File: config.mk
export PLATFORM = asap7
export DESIGN_NAME = instr_prefetch_buffer
export DESIGN_NICKNAME = d
export VERILOG_FILES = /design/src/rtl/instr_prefetch_buffer.sv
export SDC_FILE = /design/constraint.sdc
export NUM_CORES = 1
export LEC_CHECK = 0
export ABC_AREA = 1
export BUFFER_PORTS_ARGS = -buffer_cell BUFx2_ASAP7_75t_R
export CORE_AREA = 2.5 2.5 35.7 35.9
export CORNER = TC
export DETAILED_ROUTE_END_ITERATION = 10
export DIE_AREA = 0 0 38.2 38.4
export GPL_ROUTABILITY_DRIVEN = 0
export HOLD_SLACK_MARGIN = 15.0
export PLACE_DENSITY = 0.57
export SYNTH_ARGS = -nofsm -noshare
export SYNTH_HDL_FRONTEND = slang
export SYNTH_SLANG_ARGS = --single-unit
File: constraint.sdc
# times in ps, capacitances in fF
create_clock -name clk -period 615 [get_ports clk]
set_clock_uncertainty 20 [all_clocks]
set_input_delay 61.5 -clock clk [delete_from_list [all_inputs] [get_ports clk]]
set_output_delay 61.5 -clock clk [all_outputs]
set_load 0.5 [all_outputs]
File: src/rtl/instr_prefetch_buffer.sv
// Instruction prefetch stage: credit-limited fetch into an in-order FIFO,
// with redirect flush that drops in-flight responses by count.
module instr_prefetch_buffer #(
    parameter int unsigned       DEPTH    = 4,
    parameter int unsigned       ADDR_W   = 32,
    parameter logic [ADDR_W-1:0] RESET_PC = '0
) (
    input  logic              clk,
    input  logic              rst_n,
    input  logic              redirect_valid,
    input  logic [ADDR_W-1:0] redirect_pc,
    output logic              imem_req,
    output logic [ADDR_W-1:0] imem_addr,
    input  logic              imem_gnt,
    input  logic              imem_rvalid,
    input  logic [31:0]       imem_rdata,
    input  logic              imem_err,
    output logic              instr_valid,
    input  logic              instr_ready,
    output logic [31:0]       instr_data,
    output logic [ADDR_W-1:0] instr_pc,
    output logic              instr_fault
);
    localparam int unsigned PW = $clog2(DEPTH);
    localparam int unsigned CW = PW + 1;
    localparam int unsigned SW = CW + 2;
    localparam logic [SW-1:0] DEPTH_S = SW'(DEPTH);
    localparam logic [CW-1:0] DEPTH_C = CW'(DEPTH);

    typedef struct packed {
        logic [ADDR_W-1:0] pc;
        logic [31:0]       data;
        logic              err;
    } ent_t;

    logic [ADDR_W-1:0] fetch_pc_q, fetch_pc_d;
    logic [CW-1:0]     out_q, out_d;
    logic [CW-1:0]     drop_q, drop_d;
    logic [CW-1:0]     cnt_q, cnt_d;
    logic [PW-1:0]     wptr_q, wptr_d;
    logic [PW-1:0]     rptr_q, rptr_d;
    logic [PW-1:0]     twptr_q, trptr_q;
    ent_t              fifo_q [DEPTH];
    logic [ADDR_W-1:0] tag_q  [DEPTH];

    logic [SW-1:0] used;
    logic          gnt;
    logic          rsp_live;
    logic          push;
    logic          pop;

    // Credits count buffered, in-flight and to-be-dropped words alike.
    assign used      = SW'(out_q) + SW'(cnt_q) + SW'(drop_q);
    assign imem_req  = rst_n && !redirect_valid && (used < DEPTH_S);
    assign imem_addr = fetch_pc_q;
    assign gnt       = imem_req && imem_gnt;
    assign rsp_live  = imem_rvalid && (drop_q == '0);
    assign push      = rsp_live && !redirect_valid;
    assign pop       = instr_valid && instr_ready && !redirect_valid;

    assign instr_valid = (cnt_q != '0);
    assign instr_data  = fifo_q[rptr_q].data;
    assign instr_pc    = fifo_q[rptr_q].pc;
    assign instr_fault = fifo_q[rptr_q].err;

    always_comb begin
        fetch_pc_d = fetch_pc_q;
        out_d      = out_q;
        drop_d     = drop_q;
        cnt_d      = cnt_q;
        wptr_d     = wptr_q;
        rptr_d     = rptr_q;
        if (redirect_valid) begin
            fetch_pc_d = redirect_pc;
            out_d      = '0;
            drop_d     = drop_q + out_q - CW'(imem_rvalid);
            cnt_d      = '0;
            wptr_d     = '0;
            rptr_d     = '0;
        end else begin
            if (gnt) begin
                fetch_pc_d = fetch_pc_q + ADDR_W'(1);
            end
            out_d  = out_q + CW'(gnt) - CW'(rsp_live);
            drop_d = drop_q - CW'(imem_rvalid && (drop_q != '0));
            cnt_d  = cnt_q + CW'(push) - CW'(pop);
            wptr_d = wptr_q + PW'(push);
            rptr_d = rptr_q + PW'(pop);
        end
    end

    always_ff @(posedge clk or negedge rst_n) begin
        if (!rst_n) begin
            fetch_pc_q <= RESET_PC;
            out_q      <= '0;
            drop_q     <= '0;
            cnt_q      <= '0;
            wptr_q     <= '0;
            rptr_q     <= '0;
            twptr_q    <= '0;
            trptr_q    <= '0;
            for (int i = 0; i < int'(DEPTH); i++) begin
                fifo_q[i] <= '0;
                tag_q[i]  <= '0;
            end
        end else begin
            fetch_pc_q <= fetch_pc_d;
            out_q      <= out_d;
            drop_q     <= drop_d;
            cnt_q      <= cnt_d;
            wptr_q     <= wptr_d;
            rptr_q     <= rptr_d;
            // Tag queue tracks every grant, dropped ones included.
            if (gnt) begin
                tag_q[twptr_q] <= imem_addr;
                twptr_q        <= twptr_q + PW'(1);
            end
            if (imem_rvalid) begin
                trptr_q <= trptr_q + PW'(1);
            end
            if (push) begin
                fifo_q[wptr_q] <= '{pc: tag_q[trptr_q],
                                    data: imem_rdata,
                                    err: imem_err};
            end
        end
    end

    a_no_overflow: assert property (@(posedge clk) disable iff (!rst_n)
        !(push && (cnt_q == DEPTH_C)));

endmodule

* Word-level counts from Yosys, hierarchy flattened *
Index checks and enable logic that the tools add are counted.

word-level totals
  register bits = 437
  output and inout bits = 99
  logic and storage cells = 83

cells by class
  reduce and logical (&&, ||, !) cells = 15
  magnitude comparators = 7
  mux-type cells = 19
  add/sub/neg operators = 14
  bitwise logic cells = 4

operator list
  kind                                                                   count
  260-bit bitwise mux                                                    1
  65-bit 2-to-1 mux                                                      3
  32-bit 2-to-1 mux                                                      5
  65-bit binary-select mux with 2-bit select                             1
  65-bit demux with 2-bit select                                         1
  128-bit bitwise mux                                                    1
  32-bit binary-select mux with 2-bit select                             1
  32-bit demux with 2-bit select                                         1
  32-bit by 1-bit adder with 32-bit output (second input constant)       1
  3-bit >= comparator (second input constant)                            4
  2-bit NOT with 3-bit output                                            4
  3-bit by 1-bit subtractor with 3-bit output                            4
  1-bit logical AND                                                      10
  3-bit 2-to-1 mux                                                       3
  3-bit by 1-bit adder with 3-bit output                                 2
  3-bit by 1-bit < comparator with 1-bit output (second input constant)  2
  3-bit nonzero test                                                     2
  4-bit by 3-bit adder with 5-bit output                                 1
  5-bit by 3-bit < comparator with 1-bit output (second input constant)  1
  2-bit by 1-bit adder with 2-bit output                                 2
  2-bit by 1-bit adder with 2-bit output (second input constant)         2
  3-bit by 3-bit adder with 4-bit output                                 1
  2-bit 2-to-1 mux                                                       2
  3-bit adder                                                            1
  3 further kinds                                                        3

* Logic depth before layout (Yosys ltp) *
Gate-level depths: netlist of run 1.

  depth after elaboration = 8
  gate-level depth with buffers = 13
  depth with buffers taken out = 10

* Worst setup path before layout of run 1 *
Ideal clock, no wire load.

  path type = reg-to-reg
  start point = reg out_q[1]
  end point = reg out_q[1]
  data required time = 569.4 ps
  cell stages (with the launch flop) = 11
  buffers on the path = 2
  arrival = 354.7 ps
  library setup time = 25.6 ps
  setup slack = 214.7 ps
  cell sequence = DFFASRHQNx1 > OR2x2 > NAND2x1 > AO21x1 > NAND3x2 > BUFx3 > BUFx3 > AND2x2 > INVx1 > FAx1 > NOR2x1

on the way
  longest elaborated chain between the ends = 8

ends and longest elaborated chain
  element                                          RTL line  RTL
  start: declaration                               37        logic [CW-1:0] out_q, out_d;
  start signal: assignment                         108       out_q <= out_d;
  3-bit by 3-bit adder with 4-bit output           53        assign used = SW'(out_q) + SW'(cnt_q) + SW'(drop_q);
  4-bit by 3-bit adder with 5-bit output           53
  5-bit by 3-bit < comparator with 1-bit output    54        assign imem_req = rst_n && !redirect_valid && (used < DEPTH_S);
  1-bit logical AND                                54
  1-bit logical AND                                56        assign gnt = imem_req && imem_gnt;
  3-bit by 1-bit adder with 3-bit output (*)       84        out_d = out_q + CW'(gnt) - CW'(rsp_live);
  3-bit by 1-bit subtractor with 3-bit output (*)  84
  3-bit 2-to-1 mux (*)                             73        if (redirect_valid) begin
  named net out_d[1]                               37

Mark *: on every way through the listed nets, which the timed path passes. The rest lies on a longest branch.
A chain may end at the register's enable or synchronous reset.

* Worst setup path after layout of run 1 *
  start point = reg rptr_q[0]
  end point = out instr_data[28]

on the way
  longest elaborated chain between the ends = 4

ends and longest elaborated chain
  element                                            RTL line  RTL
  start: declaration                                 41        logic [PW-1:0] rptr_q, rptr_d;
  start signal: assignment                           112       rptr_q <= rptr_d;
  2-bit NOT with 3-bit output (not written as such)  62        assign instr_data = fifo_q[rptr_q].data;
  65-bit binary-select mux with 2-bit select         62
  65-bit 2-to-1 mux (2 in series)                    -
  end: declaration                                   20        output logic [31:0] instr_data,

No other way between the ends. The select of a mux whose other input is x is not followed.

==> results of run 1 <==
==> what timing repair did <==
| action | CTS | global route |
|---|---|---|
| endpoints found under the setup margin | 0 | 0 |
| hold endpoints to repair | 301 | 0 |
| hold buffers | 295 | 0 |
==> worst max-delay path, cell delays in order, from the launching register on <==
cell	delay (ps)
DFFASRHQNx1	72
INVx4	50
BUFx10	60
AO21x1	37
AO21x1	24
NAND2x1	18
BUFx2	22
==> through the flow <==
stage	util	hold slack (ps)	instances	power (mW)
after global routing	0.3574	18.11	3308	3.518
after CTS	0.3574	15.25	3308	3.409
after floorplan	-	20.34	2639	2.420
after detailed placement	0.3278	35.70	2967	2.710
final	0.3574	21.17	3308	3.380
after global placement	0.3278	35.67	2967	2.704
==> final cells by class <==
type	count	area (sq um)
sequential	437	165.7
inverter	58	2.726
timing repair buffer	497	37.63
fill	5241	701.8
multi-input combinational	1527	145.5
tap	306	8.923
clock inverter	7	0.6707
tie	437	19.11
clock buffer	39	10.12
==> worst paths after layout <==
path	from	to	slack (ps)
max reg2reg	drop_q[1]$_DFF_PN0_	tag_q[1]$_DFFE_PN0P_	139
max in group asynchronous	rst_n	tag_q[20]$_DFFE_PN0P_	312
min in group clk	redirect_valid	cnt_q[1]$_DFF_PN0_	23
min reg2reg	tag_q[23]$_DFFE_PN0P_	tag_q[23]$_DFFE_PN0P_	35
min	rst_n	fifo_q[77]$_DFFE_PN0P_	21
max	rptr_q[0]$_DFF_PN0_	instr_data[28]	126
==> layer usage <==
layer  global-route usage  routed length [um]  up-vias
M1                      -                   -     8511
M2                 0.1631                3484    13430
M3                 0.1201                3628     1085
M4                0.01596                 668      112
M5               0.008102                 147        0
M6                      0                   0        0
M7                      0                   0        -
==> synth_stat cells (19+ instances only) <==
library cell,number
NOR2x1,73
INVx1,54
XOR2x2,26
BUFx3,24
AND2x2,19
OR3x1,103
BUFx2,149
NAND2x1,399
OA21x2,276
OAI21x1,118
AO21x1,454
DFFASRHQNx1,437
==> registers in the layout (all words and copies together) (netlist names) <==
| name | cells |
|---|---|
| tag_q | 128 |
| wptr_q | 2 |
| cnt_q | 3 |
| trptr_q | 2 |
| twptr_q | 2 |
| fifo_q | 260 |
| drop_q | 3 |
| imem_addr | 32 |
| rptr_q | 2 |
| out_q | 3 |
==> cell families (layout without fill, tap and decap cells) <==
| family | Yosys count | after routing |
|---|---|---|
| adders and majority gates | 4 | 4 |
| buffers and inverters | 238 | 601 |
| DFF | 437 | 437 |
| other | 1 | 437 |
| AOI/OAI and AO/OA | 864 | 864 |
| xor gates and xnor gates | 28 | 28 |
| and+or+nand+nor | 631 | 631 |
==> power groups by stage <==
stage | Sequential [mW] | Clock [mW] | Combinational [mW]
6_report | 1.36 | 0.659 | 1.36
4_1_cts | 1.36 | 0.671 | 1.37
3_5_place_dp | 1.38 | 0 | 1.33
5_1_grt | 1.38 | 0.696 | 1.44
3_3_place_gp | 1.39 | 0 | 1.32
2_1_floorplan | 1.34 | 0 | 1.08
==> results_dict.tcl, run 1 <==
set metrics [dict create \
    path_class "flip-flop to output port" \
    avgSynthCellArea_sq_um 0.1488 \
    fp.dieW_um 38.20 \
    synthArstFlopShare 1.000 \
    synth_cells 2203 \
    nets 3059 \
    h-tree-depth 1 \
    grt_pass1_vias 20650 \
    drc 0 \
    r2r_cells 8 \
    layout.cells.most_common "BUFx2" \
    port_buffers 169 \
    clk_pin_slew_worst_paths_ps 16 \
    p_per_area_nw_per_um2 8659 \
    fin_crit_sh 0.7951 \
    final_cell_mix "BUFx2, AO21x1, DFFASRHQNx1, TIEHIx1, NAND2x1" \
    syn_to_final_growth_pct 19.08 \
    synth_comb_area_leader "compound AO/OA/AOI/OAI gates" \
    grt_pass1_wl_mm 12.07 \
    rows 122 \
    cts_resized 0 \
    hold_class "input pin to asynchronous set/reset pin" \
    arrival_ps 407 \
    cp-end-kind "output port" \
    ios 170 \
    postCtsSetupBuffers 0 \
    die_h_um 38.40 \
    yosys.area_share.adder 0.002268 \
    seqPwrFrac 0.404 \
    cts_sinks 437 \
    pre_cts_slack_ps 129.7 \
    cts.path.max_buffers 3 \
    intPower_mw 2.188 \
    drive_gt1_frac 0.2961 \
    cts_tree "done" \
    antenna_cells 0 \
    netlist_top_cells_area "DFFASRHQNx1, AO21x1, NAND2x1" \
    seq_area_frac_synth 0.5053 \
    worst_pin_slew_ps 262.2 \
    status "completed" \
    synth-simple-area-share 0.1723 \
    post-route-cell-area_sq_um 390.4 \
    synth_compound_area_frac 0.2556 \
    mappedNetlistArea_sq_um 327.8 \
    final.setup.tns_ps 0 \
    p_switching_mw 1.192 \
    dpl_cell_area_sq_um 358.1 \
    rsz0062_at_grt "false" \
    start_kind "flip-flop" \
    slew_headroom 0.1807 \
    maxCapViolations 0 \
    vias 23140 \
    slew_viol_final 0 \
    fp.coreArea_sq_um 1092 \
    netlist.top_cell.by_area "DFFASRHQNx1" \
    ys.flop_type "DFFASRHQNx1" \
    dr.pass1.iters 4 \
    switching_share 0.3527 \
    ir_drop_v 0.003025 \
    synth_xor_area_frac 0.01370 \
    dr.first_iter.drc_count 432 \
    wire_per_inst_um 2.397 \
    wirelength_mm 7.929 \
    grt_max_degree 131 \
    ys_warn_count 1 \
    pwr-share-clk 0.195 \
    dp_hpwl_mm 4.937 \
    start_util 0.3002 \
    hold_viol 0 \
    pwr-share-comb 0.402 \
    p_leak_nw 291.6 \
    finalSetupViolations 0 \
    grt_overflow 0 \
    yosysUniqueCellTypes 35 \
    numCtsBuffers 27 \
    track_usage 0.06300 \
    setup_slack_ps 126.0 \
    synth_seq_cells 437 \
    clock_latency_ps 103 \
    path_max_fanout 69 \
    detail-route-antenna-nets 0 \
    cts-root-buf "BUFx8" \
    clock.fmax_ghz 2.045 \
    post-route-min-period_ps 489.0 \
    synth_top_cell_area_share 0.5053 \
    vias_per_cell 6.994 \
    required_ps 534 \
    die_area_sq_um 1467 \
]
(Power assumes the default switching activity.)
==> run 2, diff against run 1 <==
==> config.mk (replaced) <==
export PLATFORM = asap7
export DESIGN_NAME = instr_prefetch_buffer
export DESIGN_NICKNAME = d
export VERILOG_FILES = /design/src/rtl/instr_prefetch_buffer.sv
export SDC_FILE = /design/constraint.sdc
export NUM_CORES = 1
export LEC_CHECK = 0
export ABC_AREA = 0
export BUFFER_PORTS_ARGS = -buffer_cell BUFx2_ASAP7_75t_R
export CORE_AREA = 2.5 2.5 36 36.2
export CORNER = TC
export DETAILED_ROUTE_END_ITERATION = 10
export DIE_AREA = 0 0 38.5 38.7
export GPL_ROUTABILITY_DRIVEN = 0
export HOLD_SLACK_MARGIN = 15.0
export PLACE_DENSITY = 0.59
export SYNTH_ARGS = -nofsm -noshare
export SYNTH_HDL_FRONTEND = slang
export SYNTH_SLANG_ARGS = --single-unit
==> constraint.sdc (replaced) <==
# times in ps, capacitances in fF
create_clock -name clk -period 440 [get_ports clk]
set_clock_uncertainty 20 [all_clocks]
set_input_delay 44 -clock clk [delete_from_list [all_inputs] [get_ports clk]]
set_output_delay 44 -clock clk [all_outputs]
set_load 0.5 [all_outputs]
==> run 2 against run 1 <==
- the run now ends with max-slew violations unresolved
- hold slack got worse by 4.0 ps
- area after synthesis grew 1.7%
- sequential share of layout area shrank 2.0 points
- die area up 1.6%
- global-route usage up 0.16 points
- critical path depth is the same
- synthesized cell count is 7.1% higher
- cell count is 8.5% higher
- clock power increased by 47%
- register-to-register slack worse by 130 ps
- total power increased by 42%
- utilization is 0.82 points higher
- critical endpoint is now instr_data[20]
- largest cell class unchanged
==> results_dict.tcl, run 2 <==
set metrics [dict create \
    grt_pass1_vias 21730 \
    p_per_area_nw_per_um2 11740 \
    path_max_fanout 36 \
    grt_pass1_wl_mm 12.40 \
    cp.buffers_inverters 3 \
    slew_viol_final 65 \
    fp.dieW_um 38.50 \
    p_leak_nw 322.9 \
    largest_register_ffs 260 \
    arrival_ps 369 \
    rsz0062_at_grt "true" \
    die_area_sq_um 1490 \
    synthArstFlopShare 1.000 \
    wire_per_inst_um 2.287 \
    dp_hpwl_mm 5.138 \
    holdPathStages 5 \
    final.setup.tns_ps 0 \
    nets 3332 \
    critical_path.slowest_cell "DFFASRHQNx1" \
    synth_seq_cells 437 \
    grt_max_degree 146 \
    port_buffers 169 \
    seq_area_frac_synth 0.4971 \
    grt_overflow 0 \
    cts_sinks 437 \
    worst_pin_slew_ps 368.8 \
    start_kind "flip-flop" \
    whs_endpoint "cnt_q[0]$_DFF_PN0_" \
    yosysUniqueCellTypes 35 \
    cts.path.max_buffers 3 \
    r2r_start "out_q[1]$_DFF_PN0_" \
    mappedNetlistArea_sq_um 333.3 \
    violations "max-slew violations" \
    drc 0 \
    slew_headroom -0.1526 \
    hold_slack_ps 17.18 \
    holdCritStartpoint "redirect_valid" \
    fin_util 0.3656 \
    syn_to_final_growth_pct 22.78 \
    clock_latency_ps 106 \
    dr.pass1.iters 4 \
    ff2ff_setup_slack_ps 12 \
    setup_slack_ps 7.389 \
    vias 24320 \
    dr.first_iter.drc_count 402 \
    detail-route-antenna-nets 0 \
    finalSetupViolations 0 \
    start_util 0.2978 \
    post-route-min-period_ps 432.6 \
    yosysMostFrequentCell "DFFASRHQNx1" \
    status "complete, but fails checks" \
    hold_class "input pin to flip-flop" \
    vias_per_cell 6.777 \
    regMostFlops "fifo_q" \
    post-route-cell-area_sq_um 409.2 \
    netlist_top_cells_area "DFFASRHQNx1, AO21x1, OA21x2" \
    path_cells "BUFx10, BUFx10, NAND2x1, OA211x2, AO21x1, BUFx2" \
    ir_drop_v 0.004315 \
    ios 170 \
    r2r-end "imem_addr[20]$_DFFE_PN0P_" \
    fp.coreArea_sq_um 1119 \
    die_h_um 38.70 \
    maxCapViolations 0 \
    r2r_cells 9 \
    required_ps 376 \
    dpl_cell_area_sq_um 369.3 \
    hold_viol 0 \
    final_cell_mix "BUFx2, DFFASRHQNx1, TIEHIx1" \
    clk_pin_slew_worst_paths_ps 19 \
    numCtsBuffers 27 \
    rows 124 \
    fin_crit_sh 0.9832 \
    pre_cts_slack_ps 50.77 \
    cts-root-buf "BUFx8" \
    drive_gt1_frac 0.3729 \
    clock.fmax_ghz 2.312 \
    cp-end-kind "output port" \
    track_usage 0.06458 \
    crit_family "buffers and inverters" \
    ys_warn_count 1 \
    netlist.top_cell.by_area "DFFASRHQNx1" \
    crit_top_cell "BUFx10" \
    wirelength_mm 8.207 \
    ys.flop_type "DFFASRHQNx1" \
    avgSynthCellArea_sq_um 0.1413 \
    yosys-top-cells-count "DFFASRHQNx1, AO21x1, INVx1, NAND2x1, OA21x2" \
    synth_top_cell_area_share 0.4971 \
    cts_tree "done" \
    slowest_delay_ps 59 \
    layout.cells.most_common "BUFx2" \
    h-tree-depth 1 \
    path_class "flip-flop to output port" \
    antenna_cells 0 \
    synth_cells 2359 \
]
[run 2: cell types whose count changed after synthesis, moves of 28 or more]
| cell | delta |
|---|---|
| INVx1 | +186 |
| NAND2x1 | -179 |
| AND2x2 | +136 |
| OAI21x1 | -106 |
| OA211x2 | +101 |
| AO21x1 | -97 |
| NOR2x1 | +93 |
| OA21x2 | -85 |
| OR3x1 | -81 |
| OR2x2 | +79 |
| AOI21x1 | +72 |
| BUFx2 | +28 |
[run 2: layout make-up]
type | instances | area (sq um)
Clock buffer | 42 | 10.85
Fill cell | 5396 | 709.9
Sequential cell | 437 | 165.7
Multi-Input combinational cell | 1490 | 142.9
Inverter | 242 | 10.63
Tap cell | 311 | 9.069
Tie cell | 437 | 19.11
Clock inverter | 6 | 1.123
Timing Repair Buffer | 623 | 49.85
[run 2: kinds of logic (layout without fill, tap and decap cells)]
| group | Yosys count | in the layout | share of synthesized area |
|---|---|---|---|
| XOR/XNOR | 17 | 17 | 0.008181 |
| flip-flops | 437 | 437 | 0.4971 |
| AO/OA/AOI/OAI | 773 | 773 | 0.2327 |
| buffers and inverters | 431 | 913 | 0.07407 |
| adder cells (fa/ha/maj) | 4 | 4 | 0.002231 |
| other | 1 | 437 | 0.0001312 |
| AND/OR/NAND/NOR | 696 | 696 | 0.1856 |
[run 2: worst max-delay path by stage]
stage | to | start | slack (ps) | cells past startpoint
after floorplan | out_q[2]$_DFF_PN0_ | out_q[1]$_DFF_PN0_ | 56 | 9
after global placement | imem_addr[24]$_DFFE_PN0P_ | out_q[1]$_DFF_PN0_ | 53 | 7
after detailed placement | imem_addr[24]$_DFFE_PN0P_ | out_q[1]$_DFF_PN0_ | 51 | 7
after CTS | instr_data[20] | rptr_q[1]$_DFF_PN0_ | 0.03 | 6
after global routing | instr_pc[2] | rptr_q[1]$_DFF_PN0_ | -6 | 5
final | instr_data[20] | rptr_q[1]$_DFF_PN0_ | 7 | 6
[run 2: tightest hold or removal path: cells and delay by family]
family | cells | cell delay (ps)
buf+inv | 4 | 86
simple gates | 1 | 24
[run 2: routing by layer]
metal | wire, um | GRT usage
M7 | 0 | 0
M6 | 0 | 0
M5 | 168 | 0.009035
M4 | 751 | 0.01742
M3 | 3859 | 0.1284
M2 | 3429 | 0.1590
[run 2: where the power goes]
group          switching (mW)  total [mW]  internal [mW]
clock network           0.445       0.970          0.525
logic                   0.979        2.07           1.09
registers               0.220        1.76           1.54
[run 2: timing repair]
action	CTS	global route
pin swaps	0	4
hold buffers	373	1
setup buffers	0	0
setup endpoints to repair	21	38
gates cloned	0	1
hold endpoints to repair	321	1
[run 2: metrics by stage]
stage | power (mW) | cells
2_1_floorplan | 3.282 | 2795
3_3_place_gp | 3.791 | 3165
3_5_place_dp | 3.799 | 3165
4_1_cts | 4.844 | 3586
5_1_grt | 5.010 | 3588
6_report | 4.804 | 3588
==> run 3, diff against run 2 <==
--- a/config.mk
+++ b/config.mk
@@ -14,6 +14,7 @@
 export GPL_ROUTABILITY_DRIVEN = 0
 export HOLD_SLACK_MARGIN = 15.0
 export PLACE_DENSITY = 0.59
+export REMOVE_ABC_BUFFERS = 1
 export SYNTH_ARGS = -nofsm -noshare
 export SYNTH_HDL_FRONTEND = slang
 export SYNTH_SLANG_ARGS = --single-unit
==> run 3 against run 2 <==
- the flow now finishes without violations
- count of clock-buffer cells in the layout shrank 11
- fmax down 0.30%
- routed wire length rose by 2.5%
- combinational power is essentially flat
- critical path depth decreased by 3
- critical path type unchanged
==> results_dict.tcl, run 3 (same netlist as run 2, synthesis figures left out) <==
set metrics [dict create \
    hold_viol 0 \
    drive_gt1_frac 0.3753 \
    top_layer_used "M5" \
    syn_to_final_growth_pct 23.16 \
    routed-wl-m4_um 653 \
    wirelength_m2_mm 3.494 \
    fp.dieW_um 38.50 \
    wire_per_inst_um 2.340 \
    ios 170 \
    final.setup.tns_ps 0 \
    required_ps 376 \
    cp-end-kind "output port" \
    rows 124 \
    p_leak_nw 327.8 \
    critical_path.slowest_cell "DFFASRHQNx1" \
    finalSetupViolations 0 \
    ir_drop_v 0.004525 \
    nets 3337 \
    crit_family "buffers and inverters" \
    maxCapViolations 0 \
    start_kind "flip-flop" \
    path_cells "BUFx3, AO21x2, BUFx3" \
    slowest_delay_ps 69 \
    cts-root-buf "BUFx8" \
    port_buffers 169 \
    largest_register_ffs 260 \
    regMostFlops "fifo_q" \
    h-tree-depth 1 \
    start_util 0.2978 \
    drc 0 \
    clk_pin_slew_worst_paths_ps 19 \
    slew_headroom 0.03462 \
    worst_pin_slew_ps 308.9 \
    slew_viol_final 0 \
    track_usage 0.06403 \
    p_per_area_nw_per_um2 11540 \
    vias_per_cell 6.797 \
    fp.coreArea_sq_um 1119 \
    cp.buffers_inverters 2 \
    clock_latency_ps 104 \
    detail-route-antenna-nets 0 \
    wl_m3_mm 4.053 \
    numCtsBuffers 26 \
    die_area_sq_um 1490 \
    status "completed" \
    hold_slack_ps 24.90 \
    fin_crit_sh 0.9861 \
    crit_top_cell "BUFx3" \
    vias 24430 \
    hold_class "input pin to flip-flop" \
    rsz0062_at_grt "true" \
    grt_max_degree 144 \
    final_cell_mix "BUFx2, DFFASRHQNx1, TIEHIx1" \
    dp_hpwl_mm 5.134 \
    grt_pass1_wl_mm 12.25 \
    path_max_fanout 66 \
    post-route-min-period_ps 433.9 \
    path_class "flip-flop to output port" \
    dr.first_iter.drc_count 482 \
    fin_util 0.3668 \
    cts_tree "done" \
    arrival_ps 370 \
    antenna_cells 0 \
    dr.pass1.iters 4 \
    cts_sinks 437 \
    clock.fmax_ghz 2.305 \
    cts.path.max_buffers 3 \
    grt_overflow 0 \
    wirelength_mm 8.411 \
    layout.cells.most_common "BUFx2" \
    grt_pass1_vias 21580 \
    die_h_um 38.70 \
]
[run 3: changes by cell type in the layout (fill, tap and decap cells not counted), moves of 5 or more]
cell and delta:
BUFx6f -9, BUFx10 -6, BUFx3 +19, BUFx12f +5
INVx3 +6, BUFx2 -16
[run 3: stage by stage]
step	power, mW	instance area [sq um]	std cells	setup slack, ps
floorplan	3.279	338.3	2606	-677.2
global placement	3.775	368.8	3168	49.45
detailed placement	3.784	368.8	3168	47.75
CTS	4.764	406.4	3576	2.599
global route	4.943	410.5	3594	-5.749
finish	4.738	410.5	3594	6.096
[run 3: worst paths after layout]
check	startpoint	end	slack, ps	depth (start not counted)
worst max-delay path	rptr_q[0]$_DFF_PN0_	instr_pc[8]	6	3
worst min-delay path	redirect_pc[1]	imem_addr[1]$_DFFE_PN0P_	25	8
worst max register to register	out_q[1]$_DFF_PN0_	imem_addr[30]$_DFFE_PN0P_	19	8
worst min register to register	tag_q[66]$_DFFE_PN0P_	tag_q[66]$_DFFE_PN0P_	36	1
max in group asynchronous	rst_n	fifo_q[232]$_DFFE_PN0P_	106	6
min in group asynchronous	rst_n	tag_q[0]$_DFFE_PN0P_	31	5
[run 3: what timing repair did]
| item | CTS | global route |
|---|---|---|
| hold buffers | 360 | 2 |
| resized for setup | 2 | 38 |
| endpoints found under the hold margin | 350 | 2 |
| endpoints found under the setup margin | 2 | 37 |
| pin swaps | 0 | 9 |
| setup buffers | 0 | 3 |
| cloned | 0 | 13 |
[run 3: per-layer routing]
metal | vias to the layer above | global-route usage
M1 | 9080 | -
M2 | 14080 | 0.1542
M3 | 1132 | 0.1325
M4 | 143 | 0.01227
M5 | 0 | 0.01095
M6 | 0 | 0
M7 | - | 0
[run 3: worst reg2reg max path: stages (launching register included)]
cell and delay (ps):
DFFASRHQNx1 83, MAJx2 40, AND5x1 51, BUFx3 32, AOI21x1 64, AO22x1 58
BUFx2 20, OR3x1 28, BUFx2 19
[run 3: cell type report]
class | count | area, sq um
timing repair buffer | 629 | 51.70
clock buffer | 31 | 8.733
inverter | 242 | 10.64
fill | 5409 | 708.6
clock inverter | 17 | 2.552
multi-input combinational | 1490 | 143.0
sequential | 437 | 165.7
tap | 311 | 9.069
tie | 437 | 19.11
[run 3: report_power, final]
group / internal (mW) / leakage [nW] / switching, mW / total, mW
Sequential: 1.54 / 79.3 / 0.214 / 1.76
Clock: 0.442 / 15.8 / 0.458 / 0.901
Combinational: 1.11 / 233 / 0.976 / 2.08
Total: 3.09 / 328 / 1.65 / 4.74
